### config.mk
export PLATFORM = ihp-sg13g2
export DESIGN_NAME = ring_feeder
export DESIGN_NICKNAME = d
export VERILOG_FILES = /design/src/rtl/ring_feeder.sv
export SDC_FILE = /design/constraint.sdc
export NUM_CORES = 1
export LEC_CHECK = 0
export ABC_AREA = 1
export BUFFER_PORTS_ARGS = -buffer_cell sg13g2_buf_4
export CAP_MARGIN = 0
export CORE_AREA = 18 18 372 375
export DETAILED_ROUTE_END_ITERATION = 12
export DIE_AREA = 0 0 390 393
export SYNTH_ARGS = -nofsm -noshare
export SYNTH_HDL_FRONTEND = slang
export SYNTH_SLANG_ARGS = --single-unit
### constraint.sdc
create_clock -name clk -period 2.86 [get_ports clk]
set_clock_uncertainty 0.1 [all_clocks]
set_input_delay 0.572 -clock clk [delete_from_list [all_inputs] [get_ports clk]]
set_output_delay 0.572 -clock clk [all_outputs]
set_load 0.02 [all_outputs]
### src/rtl/ring_feeder.sv
// Feeds a systolic ring of N PEs: loads an NxN matrix A and vector X over a
// valid/ready stream, then seeds the PEs and streams one rotated coefficient per PE per step.

module ring_feeder_lane #(
    parameter int N    = 4,
    parameter int W    = 16,
    parameter int LANE = 0,
    localparam int SW  = $clog2(N)
) (
    input  logic          clk,
    input  logic          wr_a,
    input  logic [SW-1:0] wr_col,
    input  logic          wr_x,
    input  logic [W-1:0]  wr_data,
    input  logic [SW-1:0] step,
    output logic [W-1:0]  a_sel,
    output logic [W-1:0]  x_val
);
    logic [N-1:0][W-1:0] row_q;
    logic [W-1:0]        x_q;
    logic [SW:0]         col;

    always_ff @(posedge clk) begin
        if (wr_a) row_q[wr_col] <= wr_data;
        if (wr_x) x_q <= wr_data;
    end

    // (LANE + step) mod N, both operands < N so one conditional subtract suffices
    always_comb begin
        col = (SW+1)'(LANE) + {1'b0, step};
        if (col >= (SW+1)'(N)) col = col - (SW+1)'(N);
    end

    assign a_sel = row_q[col[SW-1:0]];
    assign x_val = x_q;
endmodule

module ring_feeder #(
    parameter int N = 4,
    parameter int W = 16
) (
    input  logic         clk,
    input  logic         reset,
    input  logic [W-1:0] in_data,
    input  logic         in_valid,
    output logic         in_ready,
    input  logic         start,
    output logic         busy,
    output logic         done,
    output logic         pe_load,
    output logic         pe_en,
    output logic [N*W-1:0] x_init_bus,
    output logic [N*W-1:0] a_bus
);
    localparam int SW = $clog2(N);
    localparam int NW = N*N + N;
    localparam int CW = $clog2(NW);

    typedef enum logic [2:0] {IDLE, LOAD, LOADED, INIT, RUN, DONE} state_t;

    state_t        state, state_n;
    logic [CW-1:0] wcnt, wcnt_n;
    logic [SW:0]   row, row_n;     // row == N addresses the X vector
    logic [SW-1:0] col, col_n;
    logic [SW-1:0] s, s_n;
    logic          xfer, last_word;

    logic [N-1:0][W-1:0] a_sel, x_val, a_q, x_q;

    assign xfer      = in_valid && in_ready;
    assign last_word = (wcnt == CW'(NW-1));

    always_comb begin
        state_n = state;
        wcnt_n  = wcnt;
        row_n   = row;
        col_n   = col;
        s_n     = s;
        if (xfer && !last_word) begin
            wcnt_n = wcnt + CW'(1);
            if (col == SW'(N-1)) begin
                col_n = '0;
                row_n = row + (SW+1)'(1);
            end else begin
                col_n = col + SW'(1);
            end
        end
        case (state)
            IDLE:    if (xfer) state_n = last_word ? LOADED : LOAD;
            LOAD:    if (xfer && last_word) state_n = LOADED;
            LOADED:  if (start) state_n = INIT;
            INIT: begin
                state_n = RUN;
                s_n     = '0;
            end
            RUN: begin
                if (s == SW'(N-1)) state_n = DONE;
                else               s_n = s + SW'(1);
            end
            DONE: begin
                state_n = IDLE;
                wcnt_n  = '0;
                row_n   = '0;
                col_n   = '0;
                s_n     = '0;
            end
            default: state_n = IDLE;
        endcase
    end

    // Lanes read with the next step so a_bus is registered alongside the state.
    for (genvar i = 0; i < N; i++) begin : g_lane
        ring_feeder_lane #(.N(N), .W(W), .LANE(i)) u_lane (
            .clk     (clk),
            .wr_a    (xfer && row == (SW+1)'(i)),
            .wr_col  (col),
            .wr_x    (xfer && row == (SW+1)'(N) && col == SW'(i)),
            .wr_data (in_data),
            .step    (s_n),
            .a_sel   (a_sel[i]),
            .x_val   (x_val[i])
        );
    end

    always_ff @(posedge clk or negedge reset) begin
        if (!reset) begin
            state    <= IDLE;
            wcnt     <= '0;
            row      <= '0;
            col      <= '0;
            s        <= '0;
            in_ready <= 1'b1;
            busy     <= 1'b0;
            done     <= 1'b0;
            pe_load  <= 1'b0;
            pe_en    <= 1'b0;
            x_q      <= '0;
            a_q      <= '0;
        end else begin
            state    <= state_n;
            wcnt     <= wcnt_n;
            row      <= row_n;
            col      <= col_n;
            s        <= s_n;
            in_ready <= (state_n == IDLE) || (state_n == LOAD);
            busy     <= (state_n == INIT) || (state_n == RUN);
            done     <= (state_n == DONE);
            pe_load  <= (state_n == INIT);
            pe_en    <= (state_n == RUN);
            x_q      <= (state_n == INIT) ? x_val : '0;
            a_q      <= (state_n == RUN)  ? a_sel : '0;
        end
    end

    assign x_init_bus = x_q;
    assign a_bus      = a_q;
endmodule

# Word-level counts from Yosys, hierarchy flattened
# Cells that the tools add are included.
[classes] n_eq_ne=18 magnitude_cmp=10 mux=36 addsub=11 reduce_logical=24
[ops] operator="$bwmux W64" n=4
[ops] operator="$bmux W16 S2" n=4
[ops] operator="$mux W64" n=2
[ops] operator="$mux W16" n=5
[ops] operator="$demux W16 S2" n=1
[ops] operator="$mux W3" n=7
[ops] operator="$mux W2" n=9
[ops] operator="$eq A3 B2 Y1 const B" n=5
[ops] operator="$eq A3 B3 Y1 const B" n=5
[ops] operator="$lt A2 B3 Y1 const B" n=5
[ops] operator="$pmux W3 S5" n=1
[ops] operator="$logic_and A1 B1 Y1" n=13
[ops] operator="$mux W5" n=2
[ops] operator="$eq A3 B1 Y1 const B" n=3
[ops] operator="$ge A3 B3 Y1 const B" n=3
[ops] operator="$logic_not A3 Y1" n=3
[ops] operator="$sub A2 B1 Y2 const B" n=4
[ops] operator="$add A2 B2 Y3 const A" n=2
[ops] operator="$eq A2 B2 Y1 const B" n=3
[ops] operator="$add A5 B1 Y5 const B" n=1
[ops] operator="$eq A5 B5 Y1 const B" n=1
[ops] operator="$add A2 B1 Y2 const B" n=2
[ops] operator="$pmux W2 S2" n=1
[ops] operator="$reduce_bool A2 Y1" n=2
[ops] operator="other kinds (10)" n=11
[word_totals] out_inout_bits=133 elab_cells=137 in_bits=20 ff_bits=468

# Longest topological paths before layout
# Gate-level depths: netlist of the first run.
[logic_depth] word_depth=9 depth_mapped=14 depth_no_buf=10

# Hierarchy
# From an unflattened synthesis of the first run, not the netlist that was laid out.
[unflattened] cells_unflattened=2275 hier_area_um2=39091.2
[by_module_without_submodules] module="ring_feeder_lane at g_lane[0].u_lane ..." area_each_um2=7413.6 cells_per_inst=474 n_inst=2 seq_area_each_um2=3919.1
[by_module_without_submodules] module="ring_feeder" area_each_um2=9779.6 cells_per_inst=403 n_inst=1 seq_area_each_um2=7250.3
[by_module_without_submodules] module="ring_feeder_lane at g_lane[3].u_lane" area_each_um2=7341.1 cells_per_inst=474 n_inst=1 seq_area_each_um2=3919.1
[by_module_without_submodules] module="ring_feeder_lane at g_lane[1].u_lane" area_each_um2=7143.3 cells_per_inst=450 n_inst=1 seq_area_each_um2=3919.1

# Worst setup path before layout of the first run
# Ideal clock, no wire load.
[synth_path] path_type="input to register" startpoint="in in_valid" endpoint="reg g_lane[3].u_lane.row_q[21] (netlist name)" required_ns=2.632 t_arrival_ns=1.219 setup_time_ns=0.128 stages=7 path_slack_ns=1.413 n_path_buf=3 cell_sequence="nand2_2 > nor2_2 > buf_2 > nand3_1 > buf_2 > buf_4 > o21ai_1"
[synth_via] elab_chain_len=2
[synth_lines] item="start, declared" line="45" source="input logic in_valid,"
[synth_lines] item="$logic_and A1 B1 Y1" line="70" source="assign xfer = in_valid && in_ready;"
[synth_lines] item="$logic_and A1 B1 Y1" line="115" source=".wr_a (xfer && row == (SW+1)'(i)),"
[synth_lines] item="end signal, assigned by index" line="24" source="if (wr_a) row_q[wr_col] <= wr_data;"
[synth_lines] item="end, declared" line="19" source="logic [N-1:0][W-1:0] row_q;"
# No other way between the ends.
# A chain may end at the register's enable or synchronous reset.

# Worst setup path in the final report of the first run
[layout_path] startpoint="reg state[1]" endpoint="reg a_q (netlist bit a_bus[16])"
[layout_via] elab_chain_len=9 word_cells_on_any_way=21 cone_classes="add/sub: 2; order compare: 1; eq/ne: 6; mux: 10; reduce/logical: 2"
[layout_lines] item="start, declared" line="61" source="state_t state, state_n;"
[layout_lines] item="start signal, assigned" line="140" source="state <= state_n;"
[layout_lines] item="$eq A3 B2 Y1 / $eq A3 B3 Y1 (equally long branches)" line="88" source="case (state)"
[layout_lines] item="$reduce_or A2 Y1 (no line)"
[layout_lines] item="$pmux W2 S2" line="88"
[layout_lines] item="$add A1 B2 Y3" line="30" source="col = (SW+1)'(LANE) + {1'b0, step};"
[layout_lines] item="$ge A3 B3 Y1 / $sub A2 B1 Y2 (equally long branches)" line="31" source="if (col >= (SW+1)'(N)) col = col - (SW+1)'(N);"
[layout_lines] item="$mux W2" line="31"
[layout_lines] item="$bmux W16 S2" line="34" source="assign a_sel = row_q[col[SW-1:0]];"
[layout_lines] item="$mux W16 (not written as such)" line="34"
[layout_lines] item="$mux W64 (*)" line="151" source="a_q <= (state_n == RUN) ? a_sel : '0;"
[layout_lines] item="end signal, assigned" line="151"
[layout_lines] item="end, declared" line="68" source="logic [N-1:0][W-1:0] a_sel, x_val, a_q, x_q;"
# Every way passes the cells marked *; elsewhere a longest branch is shown, timed or not. The select of a mux whose other input is x is not followed.

==> impl_metrics.yaml, run 1 <==
status:
  status: "finished, violations left"
  failing_checks: "max-fanout violations"
power:
  vdd.ir_drop.worst_mv: 22.99
  power.share.clock_pct: 27.8
  p_leak_uw: 5.318
  totalPowerFinal_uw: 21990
  power.net_switching_uw: 4758
  power-per-cell-area_nw_per_um2: 488.0
  p_seq_share_pct: 56.0
  power_report.internal_total_uw: 17230
  swShare_pct: 21.64
  combinationalPowerShare_pct: 16.2
run:
  maxCapViolations: 0
routing:
  drt.antenna.violating_nets: 0
  routed_wirelength_microns: 74010
  metal4RoutedLength_microns: 1343
  detailroute.wirelength.metal3_microns: 32660
  detail_route.iter0.violations: 631
  dr.max_layer_used: "Metal5"
  viasPerCell: 5.548
  drc: 0
  dr_total_vias: 14586
  wire_per_inst_microns: 28.15
  metal2_length_microns: 39970
  drt_pass1_iterations: 4
placement:
  gp_congestion: 0.4940
  placedInstanceArea_sq_um: 41380
  post-dp-hpwl_microns: 56200
  preCtsSetupSlack_ps: 770.0
  port_buffers: 152
setup_path:
  critical_path_arrival_ps: 2160
  critical_path.top_delay_family: "buffers and inverters"
  crit_path_cell_trace: "inv_4 -> nand2_2 -> nor2_2 -> o21ai_1 -> nand2_2 -> buf_1 -> buf_1 -> buf_1 -> buf_1 -> nand3_1 -> nand2_1 -> nor2_1 -> nor2b_1"
  critical_path.most_common_cell: "buf_1"
  timing_worst_setup_path_type: "reg2reg"
  startpoint_class: "register"
  critical_path.endpoint_type: "register"
  critical_path.max_fanout: 8
  cpMaxStageDelayCell: "dfrbpq_1"
  max_stage_delay_ps: 230
  required_ps: 2900
  crit_buf_inv: 5
finish:
  insertedDiodeCount: 0
  layout.nets: 2645
  synthToLayoutAreaGrowth_pct: 21.18
  post_route_cells_drive_above_1_share_pct: 16.51
  final_cell_area_sq_um: 45060
  utilization_pct: 35.85
clock_tree:
  cts_inserted_buffers: 76
  cts_max_path_buffers: 3
  cts.root.buffer_cell: "buf_16"
  clk_pin_slew_worst_paths_ps: 30
  cts.sinks: 468
  postCtsResizedCells: 0
  hold_buffers: 0
  clk-insertion-delay-late_ps: 330
  cts.repair_timing.setup_buffer_count: 0
  tritoncts_clock_tree: "built"
  htreeDepth: 4
synth:
  yosysUniqueCellTypes: 25
  postSynthRegisterBits: 468
  gate_count_of_the_mapped_netlist: 2004
  syn_avg_cell_area_sq_um: 18.56
  yosysTopAreaCell: "dfrbpq_1"
  post-synth-top-area-fraction_pct: 61.65
  yosysSeqAreaShare_pct: 61.65
  synthesis.area_sq_um: 37190
  synth.top_cells.by_area: "dfrbpq_1 62%, o21ai_1 8.0%, nand2_1 7.5%"
  synth_warn: 1
die:
  io_pins: 153
  dieArea_sq_um: 153300
  die_h_microns: 393
  floorplan.die.width_microns: 390
  floorplan_core_area_sq_um: 125700
  placementRows: 94
  start_util_pct: 29.58
  tap_cells: 0
global_routing:
  antenna_found_initial: 0
  global_route_wire_length_before_repair_microns: 110800
  gr-usage-all-layers_pct: 6.241
  grt_overflow: 0
  largest_net_degree_at_the_start_of_global_routing: 17
  first_global_vias: 14913
timing:
  timing.final.crit_share_pct: 74.10
  min_period_ps: 2119
  fanout_violations: 1
  worst_slew_margin_relative_to_its_limit_pct: 79.78
  final-hold-violation-count: 0
  worst_pin_slew_ps: 507.1
  fin_setup_tns_ps: 0
  final_worst_slack_ps: 740.6
  finalSetupViolCount: 0
  rsz_0062_raised_after_global_routing: "false"
  fmaxAchievable_mhz: 471.8
  drv_slew: 0
min_path:
  hp-class: "reg2reg"
-- area by class of cell --
type	count	area [sq um]
Tie cell	320	2322
Fill cell	7911	80640
Sequential cell	468	22930
Inverter	69	397.4
Clock buffer	81	3674
Clock inverter	1	10.89
Multi-Input combinational cell	1282	11630
Timing Repair Buffer	408	4101
-- cell usage after synthesis --
library cell / number
buf_2: 45
nand2b_1: 64
buf_1: 68
o21ai_1: 326
tiehi: 1
inv_8: 1
nor2_2: 38
nand3b_1: 32
nand2_1: 383
dfrbpq_1: 468
nand2_2: 54
inv_2: 2
nor2_1: 22
nor3_1: 5
inv_4: 1
nor4_1: 1
buf_16: 3
nor2b_1: 70
a21oi_2: 62
inv_1: 65
a21oi_1: 10
buf_4: 46
nand3_1: 184
nor2b_2: 31
buf_8: 22
-- routing by layer --
metal,GRT usage (%),vias up
Metal2,15.42,6573
Metal4,0.05759,6
Metal1,-,7844
Metal3,10.03,163
Metal5,0,-
-- stage by stage --
step           instances  hold slack [ps]
6_report            2629            167.5
5_1_grt             2629            172.9
4_1_cts             2629            171.5
3_5_place_dp        2547            164.4
3_3_place_gp        2547            164.4
2_1_floorplan       2323            156.9
-- layout by cell type (no fill, tap or decap) --
cell type	Yosys	final
nor2_2	38	38
buf_4	46	155
nand2b_1	64	64
o21ai_1	326	326
tiehi	1	320
a21oi_2	62	62
nor2b_2	31	31
nor3_1	5	5
buf_2	45	8
inv_1	65	65
nand2_2	54	54
nor2_1	22	22
inv_2	2	2
buf_16	3	81
nand3_1	184	184
dfrbpq_1	468	468
a21oi_1	10	10
nor4_1	1	1
inv_4	1	2
nand2_1	383	383
nor2b_1	70	70
inv_8	1	1
nand3b_1	32	32
buf_1	68	245
-- final timing paths --
| kind | startpoint | endpoint | slack [ps] | cells past startpoint |
|---|---|---|---|---|
| max in group asynchronous | reset | a_bus[34] | 1540 | 4 |
| min reg2reg | g_lane[0].u_lane.x_val[11] | x_init_bus[11] | 170 | 1 |
| min | g_lane[0].u_lane.x_val[11] | x_init_bus[11] | 170 | 1 |
| min in group asynchronous | reset | x_init_bus[25] | 440 | 1 |
| max reg2reg | state[1] | a_bus[16] | 740 | 13 |
| max | state[1] | a_bus[16] | 740 | 13 |
-- flip-flops by register name, summed over array words and instances (netlist names), 2 cells and up --
signal / count
a_bus: 64
s: 2
x_init_bus: 64
state: 3
col: 2
g_lane.u_lane.row_q: 256
g_lane.u_lane.x_val: 64
wcnt: 5
row: 3
-- power groups by stage --
| stage | combinational (uW) | clock [uW] | sequential [uW] |
|---|---|---|---|
| final | 3560 | 6120 | 12300 |
| after CTS | 3570 | 6180 | 12300 |
| after global routing | 4010 | 6420 | 12500 |
| after detailed placement | 3540 | 0 | 12400 |
| after floorplan | 3040 | 0 | 12100 |
| after global placement | 3450 | 0 | 12400 |
-- cells by family (layout without fill, tap and decap cells) --
logic type,count (synthesis),after routing,share of synthesized area [%]
flops,468,468,61.65
other cells,1,320,0.01952
simple gates,884,884,20.66
compound gates,398,398,10.62
buf+inv,253,559,7.051
(Power assumes the default switching activity.)
==> run 2, diff against run 1 <==
==> constraint.sdc (replaced) <==
create_clock -name clk -period 1.9 [get_ports clk]
set_clock_uncertainty 0.1 [all_clocks]
set_input_delay 0.38 -clock clk [delete_from_list [all_inputs] [get_ports clk]]
set_output_delay 0.38 -clock clk [all_outputs]
set_load 0.02 [all_outputs]
==> impl_metrics.yaml, run 2 (synthesis gave the netlist of run 1 again) <==
finish:
  layout_commonest_cell: "dfrbpq_1"
  largest-register: "g_lane.u_lane.row_q"
  layout.filler_cells: 7900
  sequential_cell_area_sq_um: 22930
  post_route_cells_drive_above_1_share_pct: 18.21
  synthToLayoutAreaGrowth_pct: 22.61
  layout.nets: 2690
  insertedDiodeCount: 0
  largest_register_ffs: 256
  mostFrequentLayoutCells: "468 x dfrbpq_1, 383 x nand2_1, 326 x o21ai_1, 320 x tiehi, 237 x buf_1"
  multi_input_area_sq_um: 11630
  final_cell_area_sq_um: 45590
global_routing:
  first_global_vias: 15237
  antenna_found_initial: 0
  gr-usage-all-layers_pct: 6.342
  global_route_wire_length_before_repair_microns: 112200
  grt_overflow: 0
  largest_net_degree_at_the_start_of_global_routing: 17
power:
  vdd.ir_drop.worst_mv: 23.84
  p_leak_uw: 5.288
  power-per-cell-area_nw_per_um2: 728.7
timing:
  fin_setup_tns_ps: 0
  timing.final.crit_share_pct: 91.90
  fmaxAchievable_mhz: 572.7
  min_period_ps: 1746
  final-hold-violation-count: 0
  rsz_0062_raised_after_global_routing: "false"
  worst_pin_slew_ps: 376.8
  hold-worst-slack_ps: 165.9
  drv_slew: 0
  finalSetupViolCount: 0
  fanout_violations: 1
  worst_slew_margin_relative_to_its_limit_pct: 84.97
routing:
  detailroute.wirelength.metal3_microns: 32630
  detail_route.iter0.violations: 684
  viasPerCell: 5.449
  drt.antenna.violating_nets: 0
  metal2_length_microns: 40740
  drt_pass1_iterations: 4
  drc: 0
  routed_wirelength_microns: 74270
  dr_total_vias: 14570
  wire_per_inst_microns: 27.78
  metal4RoutedLength_microns: 906
die:
  floorplan.die.width_microns: 390
  tap_cells: 0
  dieArea_sq_um: 153300
  start_util_pct: 29.58
  placementRows: 94
  die_h_microns: 393
  io_pins: 153
  floorplan_core_area_sq_um: 125700
status:
  failing_checks: "max-fanout violations"
  status: "finished, violations left"
setup_path:
  startpoint_class: "register"
  required_ps: 2020
  critical_path.max_fanout: 8
  timing_worst_setup_path_type: "reg2reg"
  critical_path_arrival_ps: 1860
  critical_path.endpoint_type: "register"
clock_tree:
  clk_pin_slew_worst_paths_ps: 20
  clk-insertion-delay-late_ps: 340
  cts_inserted_buffers: 76
  htreeDepth: 4
  cts_max_path_buffers: 3
  cts.root.buffer_cell: "buf_16"
  tritoncts_clock_tree: "built"
  cts.sinks: 468
placement:
  placedInstanceArea_sq_um: 41900
  gp_congestion: 0.4972
  post-dp-hpwl_microns: 56560
  port_buffers: 152
run:
  maxCapViolations: 0
min_path:
  hp-class: "in2reg"
-- run 2: changes by cell type in the layout (fill, tap and decap cells not counted) --
cell   previous run  this run
buf_8             0         4
buf_4           155       164
buf_2             8        48
buf_1           245       237
-- run 2: routing by layer --
metal / share of wire, % / global-route usage (%) / vias up
Metal4: 1.2 / 0.04113 / 0
Metal1: - / - / 7949
Metal2: 55 / 15.63 / 6473
Metal3: 44 / 10.24 / 148
Metal5: 0 / 0 / -
-- run 2: report_power, final --
group          switching (uW)  internal (uW)
Sequential               1010          17500
Clock                    3010           6190
Combinational            3160           2330
-- run 2: final timing paths --
| check | from | end | slack (ps) | cells after the start |
|---|---|---|---|---|
| max | state[1] | a_bus[33] | 150 | 11 |
| min | start | pe_load | 170 | 2 |
| max reg2reg | state[1] | a_bus[33] | 150 | 11 |
| min reg2reg | g_lane[3].u_lane.x_val[7] | x_init_bus[55] | 170 | 1 |
| max in group asynchronous | reset | x_init_bus[49] | 970 | 3 |
| min in group asynchronous | reset | wcnt[3] | 330 | 2 |
-- run 2: layout make-up --
| class | count | area share (%) |
|---|---|---|
| Sequential cell | 468 | 50.29 |
| Tie cell | 320 | 5.094 |
| Timing Repair Buffer | 453 | 10.16 |
| Inverter | 69 | 0.8715 |
| Clock buffer | 81 | 8.059 |
| Clock inverter | 1 | 0.02388 |
| Multi-Input combinational cell | 1282 | 25.51 |
-- run 2: critical path, cell delays in order (launching register included) --
cell	delay, ps
dfrbpq_1	250
inv_4	50
nand2_2	50
nor2_2	40
o21ai_1	110
buf_1	200
buf_1	170
buf_1	210
buf_1	210
nand3b_1	130
nand3_1	70
a21oi_2	50
-- run 2: metrics by stage --
step / util, % / worst slack (ps) / cells / power, uW
6_report: 36.27 / 153.9 / 2674 / 33220
3_5_place_dp: 33.34 / 115.6 / 2592 / 24080
4_1_cts: 36.27 / 109.0 / 2674 / 33350
3_3_place_gp: 33.33 / 196.7 / 2591 / 23940
2_1_floorplan: - / 641.0 / 2323 / 22860
5_1_grt: 36.27 / 5.353 / 2674 / 34620
-- run 2: what timing repair did --
item                       CTS  global route
setup endpoints to repair    0             3
hold buffers                 0             0
setup buffers                0             0
resized for setup            0             2
==> run 3, diff against run 2 <==
--- a/config.mk
+++ b/config.mk
@@ -8,9 +8,9 @@
 export ABC_AREA = 1
 export BUFFER_PORTS_ARGS = -buffer_cell sg13g2_buf_4
 export CAP_MARGIN = 0
-export CORE_AREA = 18 18 372 375
+export CORE_AREA = 18 18 391 357
 export DETAILED_ROUTE_END_ITERATION = 12
-export DIE_AREA = 0 0 390 393
+export DIE_AREA = 0 0 409 375
 export SYNTH_ARGS = -nofsm -noshare
 export SYNTH_HDL_FRONTEND = slang
 export SYNTH_SLANG_ARGS = --single-unit
==> impl_metrics.yaml, run 3 (synthesis gave the netlist of run 1 again) <==
finish:
  layout.nets: 2691
  insertedDiodeCount: 0
  sequential_cell_area_sq_um: 22930
  largest-register: "g_lane.u_lane.row_q"
  mostFrequentLayoutCells: "468 x dfrbpq_1, 383 x nand2_1, 326 x o21ai_1, 320 x tiehi, 236 x buf_1"
  largest_register_ffs: 256
  post_route_cells_drive_above_1_share_pct: 18.28
  synthToLayoutAreaGrowth_pct: 22.62
  layout.filler_cells: 7830
  layout_commonest_cell: "dfrbpq_1"
  utilization_pct: 36.39
  multi_input_area_sq_um: 11630
  final_cell_area_sq_um: 45600
clock_tree:
  clk_pin_slew_worst_paths_ps: 30
  cts.repair_timing.setup_buffer_count: 0
  cts.sinks: 468
  hold_buffers: 0
  htreeDepth: 4
  cts_max_path_buffers: 3
  tritoncts_clock_tree: "built"
  cts.root.buffer_cell: "buf_16"
  clk-insertion-delay-late_ps: 320
  cts_inserted_buffers: 76
  postCtsResizedCells: 0
timing:
  hold-worst-slack_ps: 160.1
  worst_pin_slew_ps: 464.1
  finalSetupViolCount: 0
  fmaxAchievable_mhz: 575.2
  timing.final.crit_share_pct: 91.50
  rsz_0062_raised_after_global_routing: "false"
  min_period_ps: 1739
  fanout_violations: 1
  final-hold-violation-count: 0
  worst_slew_margin_relative_to_its_limit_pct: 81.49
  fin_setup_tns_ps: 0
  drv_slew: 0
routing:
  dr_total_vias: 14730
  routed_wirelength_microns: 75350
  drt.antenna.violating_nets: 0
  wire_per_inst_microns: 28.17
  detail_route.iter0.violations: 671
  drc: 0
  viasPerCell: 5.507
  drt_pass1_iterations: 4
global_routing:
  gr-usage-all-layers_pct: 6.308
  use_metal4_pct: 0
  first_global_vias: 15209
  antenna_found_initial: 0
  gr-usage-metal2_pct: 15.00
  grt_overflow: 0
  metal3_capacity_usage_during_global_routing_pct: 10.60
  globalRoute.busiestLayer: "Metal2"
  global_route_wire_length_before_repair_microns: 111900
  largest_net_degree_at_the_start_of_global_routing: 17
setup_path:
  startpoint_class: "register"
  critical_path.top_delay_family: "buffers and inverters"
  crit_path_cell_trace: "inv_4 -> nand2_2 -> nor2_2 -> o21ai_1 -> buf_1 -> buf_1 -> buf_1 -> nand3_1 -> a21oi_2 -> nor2_2 -> nor2b_2"
  critical_path.most_common_cell: "buf_1"
  critical_path_arrival_ps: 1840
  cpMaxStageDelayCell: "buf_1"
  critical_path.max_fanout: 8
  max_stage_delay_ps: 280
  required_ps: 2000
  crit_buf_inv: 4
  critical_path.endpoint_type: "register"
  timing_worst_setup_path_type: "reg2reg"
die:
  io_pins: 153
  placementRows: 89
  floorplan.die.width_microns: 409
  floorplan_core_area_sq_um: 125300
  tap_cells: 0
  die_h_microns: 375
  start_util_pct: 29.68
  dieArea_sq_um: 153400
power:
  power-per-cell-area_nw_per_um2: 729.1
  vdd.ir_drop.worst_mv: 49.26
  p_leak_uw: 5.273
  totalPowerFinal_uw: 33240
run:
  maxCapViolations: 0
status:
  status: "finished, violations left"
  failing_checks: "max-fanout violations"
placement:
  placedInstanceArea_sq_um: 41910
  port_buffers: 152
  post-dp-hpwl_microns: 57200
  gp_congestion: 0.4688
min_path:
  hp-class: "in2reg"
==> run 3: cell count changes in the layout (fill, tap and decap cells not counted), sizes merged <==
cell | before | now
buf | 534 | 535
==> run 3: path summary, 6_finish.rpt <==
path	start	to	slack, ps	depth (start not counted)
worst max-delay path	state[1]	a_bus[54]	160	11
worst max register to register	state[1]	a_bus[54]	160	11
worst min register to register	g_lane[3].u_lane.x_val[1]	x_init_bus[49]	170	1
max in group asynchronous	reset	a_bus[34]	940	3
min in group asynchronous	reset	row[1]	220	1
worst min-delay path	start	pe_load	160	2
==> run 3: power by group <==
group / internal (uW) / switching (uW) / total, uW
clock network: 6190 / 3000 / 9200
logic: 2320 / 3170 / 5490
registers: 17500 / 1040 / 18600
total: 26000 / 7210 / 33200
==> run 3: per-stage QoR <==
step           setup WS [ps]  instances
6_report               161.5       2675
5_1_grt                55.93       2675
4_1_cts                170.6       2675
3_5_place_dp           165.8       2593
3_3_place_gp           186.7       2593
2_1_floorplan          641.0       2323
==> run 3: area by class of cell <==
cell class | count | share of cell area (%)
clock buffer | 81 | 8.058
timing repair buffer | 454 | 10.17
sequential | 468 | 50.28
clock inverter | 1 | 0.02387
inverter | 69 | 0.8714
multi-input combinational | 1282 | 25.51
tie | 320 | 5.093
==> run 3: layer usage <==
layer | vias to the layer above | wire, microns
Metal5 | - | 0
Metal4 | 0 | 858
Metal3 | 148 | 34200
Metal2 | 6659 | 40290
Metal1 | 7923 | -
